[src/rtl/kcpsmx_call_stack.sv]
// Call/return stack: circular buffer of {is_int, flags, return address} with sticky error flags.
// Top-of-stack outputs are combinational from registered state; push/pop take effect at the next edge.
module kcpsmx_call_stack #(
   parameter int ADDR_WIDTH = 10,
   parameter int DEPTH      = 31,
   parameter int FLAG_BITS  = 2,
   parameter int OVF_MODE   = 0
) (
   input  logic                       i_clk,
   input  logic                       i_reset_n,
   input  logic                       i_push,
   input  logic [ADDR_WIDTH-1:0]      i_push_data,
   input  logic [FLAG_BITS-1:0]       i_push_flags,
   input  logic                       i_push_is_int,
   input  logic                       i_pop,
   input  logic                       i_pop_expect_int,
   input  logic                       i_err_clear,
   output logic [ADDR_WIDTH-1:0]      o_top_data,
   output logic [FLAG_BITS-1:0]       o_top_flags,
   output logic                       o_top_is_int,
   output logic [$clog2(DEPTH+1)-1:0] o_level,
   output logic                       o_empty,
   output logic                       o_full,
   output logic                       o_overflow,
   output logic                       o_underflow,
   output logic                       o_frame_err
);

   localparam int IDX_W = $clog2(DEPTH);
   localparam int LVL_W = $clog2(DEPTH+1);

   logic [ADDR_WIDTH-1:0] r_addr  [DEPTH];
   logic [FLAG_BITS-1:0]  r_flags [DEPTH];
   logic                  r_int   [DEPTH];
   logic [IDX_W-1:0]      r_head;
   logic [LVL_W-1:0]      r_level;
   logic                  r_ovf, r_unf, r_fe;

   logic                  w_empty, w_full, w_pop_ok, w_pop_only, w_replace, w_push_adv;
   logic                  w_write, w_set_ovf, w_set_unf, w_set_fe;
   logic [IDX_W-1:0]      w_head_inc, w_head_dec, w_wr_idx, w_head_nxt;
   logic [LVL_W-1:0]      w_level_nxt;

   assign w_empty    = (r_level == '0);
   assign w_full     = (r_level == LVL_W'(DEPTH));
   // Indices wrap modulo DEPTH, which need not be a power of two.
   assign w_head_inc = (r_head == IDX_W'(DEPTH-1)) ? '0 : r_head + 1'b1;
   assign w_head_dec = (r_head == '0) ? IDX_W'(DEPTH-1) : r_head - 1'b1;

   // A pop on an empty stack is ignored, so push+pop then behaves as a plain push.
   assign w_pop_ok   = i_pop & ~w_empty;
   assign w_pop_only = w_pop_ok & ~i_push;
   assign w_replace  = i_push & w_pop_ok;
   assign w_push_adv = i_push & ~w_pop_ok & (~w_full | (OVF_MODE == 0));
   assign w_write    = w_replace | w_push_adv;
   assign w_wr_idx   = w_replace ? r_head : w_head_inc;

   assign w_set_ovf  = i_push & ~w_pop_ok & w_full;
   assign w_set_unf  = i_pop & w_empty;
   assign w_set_fe   = w_pop_ok & (i_pop_expect_int != r_int[r_head]);

   always_comb begin
      w_head_nxt  = r_head;
      w_level_nxt = r_level;
      if (w_push_adv) begin
         w_head_nxt = w_head_inc;
         if (!w_full) w_level_nxt = r_level + 1'b1;
      end else if (w_pop_only) begin
         w_head_nxt  = w_head_dec;
         w_level_nxt = r_level - 1'b1;
      end
   end

   always_ff @(posedge i_clk) begin
      if (!i_reset_n) begin
         r_head  <= '0;
         r_level <= '0;
         r_ovf   <= 1'b0;
         r_unf   <= 1'b0;
         r_fe    <= 1'b0;
      end else begin
         r_head  <= w_head_nxt;
         r_level <= w_level_nxt;
         r_ovf   <= (r_ovf & ~i_err_clear) | w_set_ovf;
         r_unf   <= (r_unf & ~i_err_clear) | w_set_unf;
         r_fe    <= (r_fe  & ~i_err_clear) | w_set_fe;
      end
   end

   always_ff @(posedge i_clk) begin
      if (i_reset_n && w_write) begin
         r_addr[w_wr_idx]  <= i_push_data;
         r_flags[w_wr_idx] <= i_push_flags;
         r_int[w_wr_idx]   <= i_push_is_int;
      end
   end

   assign o_top_data   = w_empty ? '0   : r_addr[r_head];
   assign o_top_flags  = w_empty ? '0   : r_flags[r_head];
   assign o_top_is_int = w_empty ? 1'b0 : r_int[r_head];
   assign o_level      = r_level;
   assign o_empty      = w_empty;
   assign o_full       = w_full;
   assign o_overflow   = r_ovf;
   assign o_underflow  = r_unf;
   assign o_frame_err  = r_fe;

endmodule
[config.mk]
export PLATFORM = asap7
export DESIGN_NAME = kcpsmx_call_stack
export DESIGN_NICKNAME = d
export VERILOG_FILES = /design/src/rtl/kcpsmx_call_stack.sv
export SDC_FILE = /design/constraint.sdc
export NUM_CORES = 1
export LEC_CHECK = 0
export BUFFER_PORTS_ARGS = -buffer_cell BUFx4_ASAP7_75t_R
export CAP_MARGIN = 20
export CORE_MARGIN = 1
export CORE_UTILIZATION = 35
export CORNER = WC
export CTS_CLUSTER_DIAMETER = 5
export DETAILED_ROUTE_END_ITERATION = 6
export GPL_TIMING_DRIVEN = 1
export SYNTH_ARGS = -nofsm -noshare
export SYNTH_HDL_FRONTEND = slang
export SYNTH_SLANG_ARGS = --single-unit
export TNS_END_PERCENT = 1
[constraint.sdc]
# times in ps, capacitances in fF
create_clock -name i_clk -period 585 [get_ports i_clk]
set_input_delay 87.75 -clock i_clk [delete_from_list [all_inputs] [get_ports i_clk]]
set_output_delay 87.75 -clock i_clk [all_outputs]
set_load 1 [all_outputs]
==> summary.txt <==
Run status
  • Status: finished with violations
  • Failing checks: negative setup slack

Synth
  • Post-synthesis cell count: about 2.4k
  • #FFs+latches synth: 421
  • Syn Area/Cell: 0.123 um2
  • Yosys cell types: 40
  • Syn nets: 2445
  • Register area share after synthesis: 0.412
  • Main synth FF type: DFFHQNx1
  • Yosys warning count: 1
  • FFs w/ async S/R, synth: 0
  • Mapped cell area: 298 um2

Clock network
  • # H-tree levels: 2
  • Root Buffer: BUFx8
  • CTS tree: done
  • Clock latency on the worst-skew pair: 150 ps
  • Clock buffer depth: 3
  • Clk sinks: 421
  • Worst-path clk slew: approximately 18 ps
  • Num CTS Buffers: 55

Hold path
  • HP Start: i_err_clear
  • Min-delay worst type: in -> reg
  • WHS Path Cells: 4

Die
  • # rows: 107
  • Die Wd: 31.2 um
  • Die height: 31.2 um
  • Starting density of the core: 0.354
  • Full die area: 973 um2
  • I/O pins: 42
  • Core area: 842 um2

Timing
  • Fin crit share: 1.28
  • Final hold violation count: 0
  • Maximum clock frequency: 1340 MHz
  • Worst slew pin tran: 172 ps
  • Final Setup Violations: 21
  • Clock Skews: ~19 ps
  • Final WS setup: -161 ps
  • Final critical-path required period: between 700 and 800 ps
  • Setup_tns: -2031 ps
  • Final Max Tran Viols: 0
  • RSZ-0062 raised after global routing: true
  • Rel. slew slack: 0.464

Power and ir drop
  • Final Power: 3.77 mW
  • Pwr Density: ~11000 mW/mm2
  • Clock share of power: 0.267
  • Leak pwr: 4260 nW
  • Reg power frac: 0.341
  • Internal: 2.58 mW
  • Maximum vdd drop: 4180 uV
  • Switching part of the total: 0.315
  • Sw power: 1.19 mW
  • Comb power frac: 0.392

Setup path
  • Buffers plus inverters on the worst setup path: 4
  • Max stage delay cell, worst path: DFFHQNx3
  • Reg2Reg Depth: 10
  • Setup crit start kind: flip-flop
  • Worst Path Max Fanout: 10
  • Required time worst endpoint: 497 ps
  • Critical Path AT: approximately 660 ps
  • WS Path Type: reg -> out
  • Endpoint class of the critical path: primary output
  • Crit path max-delay family: simple AND/OR/NAND/NOR gates
  • CP peak stage delay: 111 ps
  • CP Cell Sequence: BUFx6f, INVx8, BUFx12f, OA211x2, OR3x1, OA211x2, OR3x1, AND3x1, BUFx4
  • FF-to-FF Start: o_level[0]$_SDFFE_PN0P_
  • Levels on crit path: 9

Cells and area
  • Multi-input logic area: roughly 150 um2
  • # diodes: 0
  • FILL cells: 3902
  • Register area: between 100 and 150 um2
  • Final-stage net count: between 2k and 2.5k
  • Area growth syn-to-layout: 12.3%
  • Share of cells above drive strength 1: 0.239

Global routing
  • First-pass GRT wire length: 10.3 mm
  • Remaining global-route overflow: 0
  • Number of global-route vias before repair: 18.4k
  • Largest net degree at the start of global routing: 39
  • Tot GR Track Use: 0.0841

Routing
  • Drt wl/cell: about 2.6 um
  • Drt first pass iters: 4
  • # DRC: 0
  • DR vias/cell: 7.52
  • DRT antenna net count: 0
  • Final WL: 6.99 mm
  • Vias: 20.6k
  • Number of DRC markers in iteration 0: slightly above 600

Placed design
  • GP Congestion: 0.567
  • Detailed placer's ending HPWL: 4.36 mm
  • Dpl ws: -8.70 ps
  • Port bufs: 41

Job
  • Max Cap Violations: 0
logic make-up (layout without fill, tap and decap cells):
kind of cell,count (synthesis),count (layout),synth area share
flops,421,421,0.412
simple gates,873,873,0.261
xor+xnor,3,3,0.00161
compound gates,669,669,0.222
buf+inv,456,499,0.103
fa+ha+maj,2,2,0.00137
worst min-delay path, delay by kind of cell:
family          cells  cell delay [ps]
simple gates        1               28
compound gates      1               29
buf+inv             2               40
sequential cells by signal, summed over array words and instances (netlist names), named ones only:
name	flops
o_underflow	1
r_head	5
r_int	31
r_flags	62
o_level	5
o_overflow	1
r_addr	310
o_frame_err	1
routing by layer:
layer	vias to the layer above	track usage	routed length (um)
M1	8046	-	-
M6	0	0	0
M5	0	0.0156	140
M7	-	0	0
M2	11400	0.206	2890
M3	1031	0.169	3370
M4	131	0.0184	582
layout by cell type (no fill, tap or decap), drive strengths merged:
cell type / count
AO22: 3
OR5: 5
NAND2: 237
AND4: 47
AND2: 17
AOI22: 1
INV: 236
OAI21: 11
OR2: 8
DFFHQN: 421
OA211: 195
NOR3: 2
NAND3: 2
OR3: 120
AOI21: 2
XOR2: 1
AO32: 5
BUF: 251
NOR2: 362
OA21: 53
XNOR2: 2
AND3: 70
FA: 2
AO21: 395
AO221: 1
AO33: 2
OA31: 1
CKINVDC: 12
OR4: 3
cells in the mapped netlist (3+ instances only):
cell	n	area, um2
OR2x2	8	0.700
AND2x2	17	1.49
BUFx3	42	3.67
NOR2x1	360	31.5
OR5x1	4	0.467
INVx1	218	9.54
AO22x1	3	0.394
OR4x1	3	0.306
BUFx6f	23	3.35
OR3x1	120	10.5
OAI21x1	11	1.28
AO21x2	7	0.714
NAND2x1	236	20.6
AO21x1	388	33.9
AO32x1	5	0.583
OA21x2	53	5.41
OA211x2	195	22.7
AND4x1	46	4.69
BUFx5	4	0.467
DFFHQNx1	421	123
BUFx12f	7	1.84
BUFx2	158	11.5
AND3x1	70	6.12
power groups by stage:
stage,logic (mW),clock network (mW),registers [mW]
2_1_floorplan,1.17,0,1.28
3_3_place_gp,1.41,0,1.30
3_5_place_dp,1.42,0,1.30
4_1_cts,1.45,1.01,1.29
5_1_grt,1.55,1.04,1.30
6_report,1.48,1.01,1.28
path summary, 6_finish.rpt:
kind,to,slack [ps]
max,o_top_data[4],-161
min,o_underflow$_SDFF_PN0_,17
max reg2reg,r_flags[24][1]$_DFFE_PP_,-4
min reg2reg,r_addr[7][1]$_DFFE_PP_,98
layout make-up:
type,instances,share of cell area
Sequential cell,421,0.367
Multi-Input combinational cell,1547,0.433
Timing Repair Buffer,177,0.0654
Inverter,220,0.0294
Clock inverter,28,0.0171
Clock buffer,74,0.0650
Tap cell,268,0.0233
repair_timing:
item / CTS / global route
pin swaps: 17 / 17
endpoints found under the hold margin: 12 / 0
gates cloned: 1 / 4
hold buffers: 1 / 0
setup buffers: 2 / 5
gates resized for setup: 41 / 40
endpoints found under the setup margin: 28 / 169
metrics by stage:
step	std cells	instance area, um2	hold WS [ps]	util
2_1_floorplan	2424	298	94.6	-
3_3_place_gp	2622	303	96.8	0.360
3_5_place_dp	2622	303	97.0	0.360
4_1_cts	2728	333	8.38	0.395
5_1_grt	2735	335	9.43	0.398
6_report	2735	335	17.4	0.398
No activity file was read; power rests on OpenSTA's default activity.
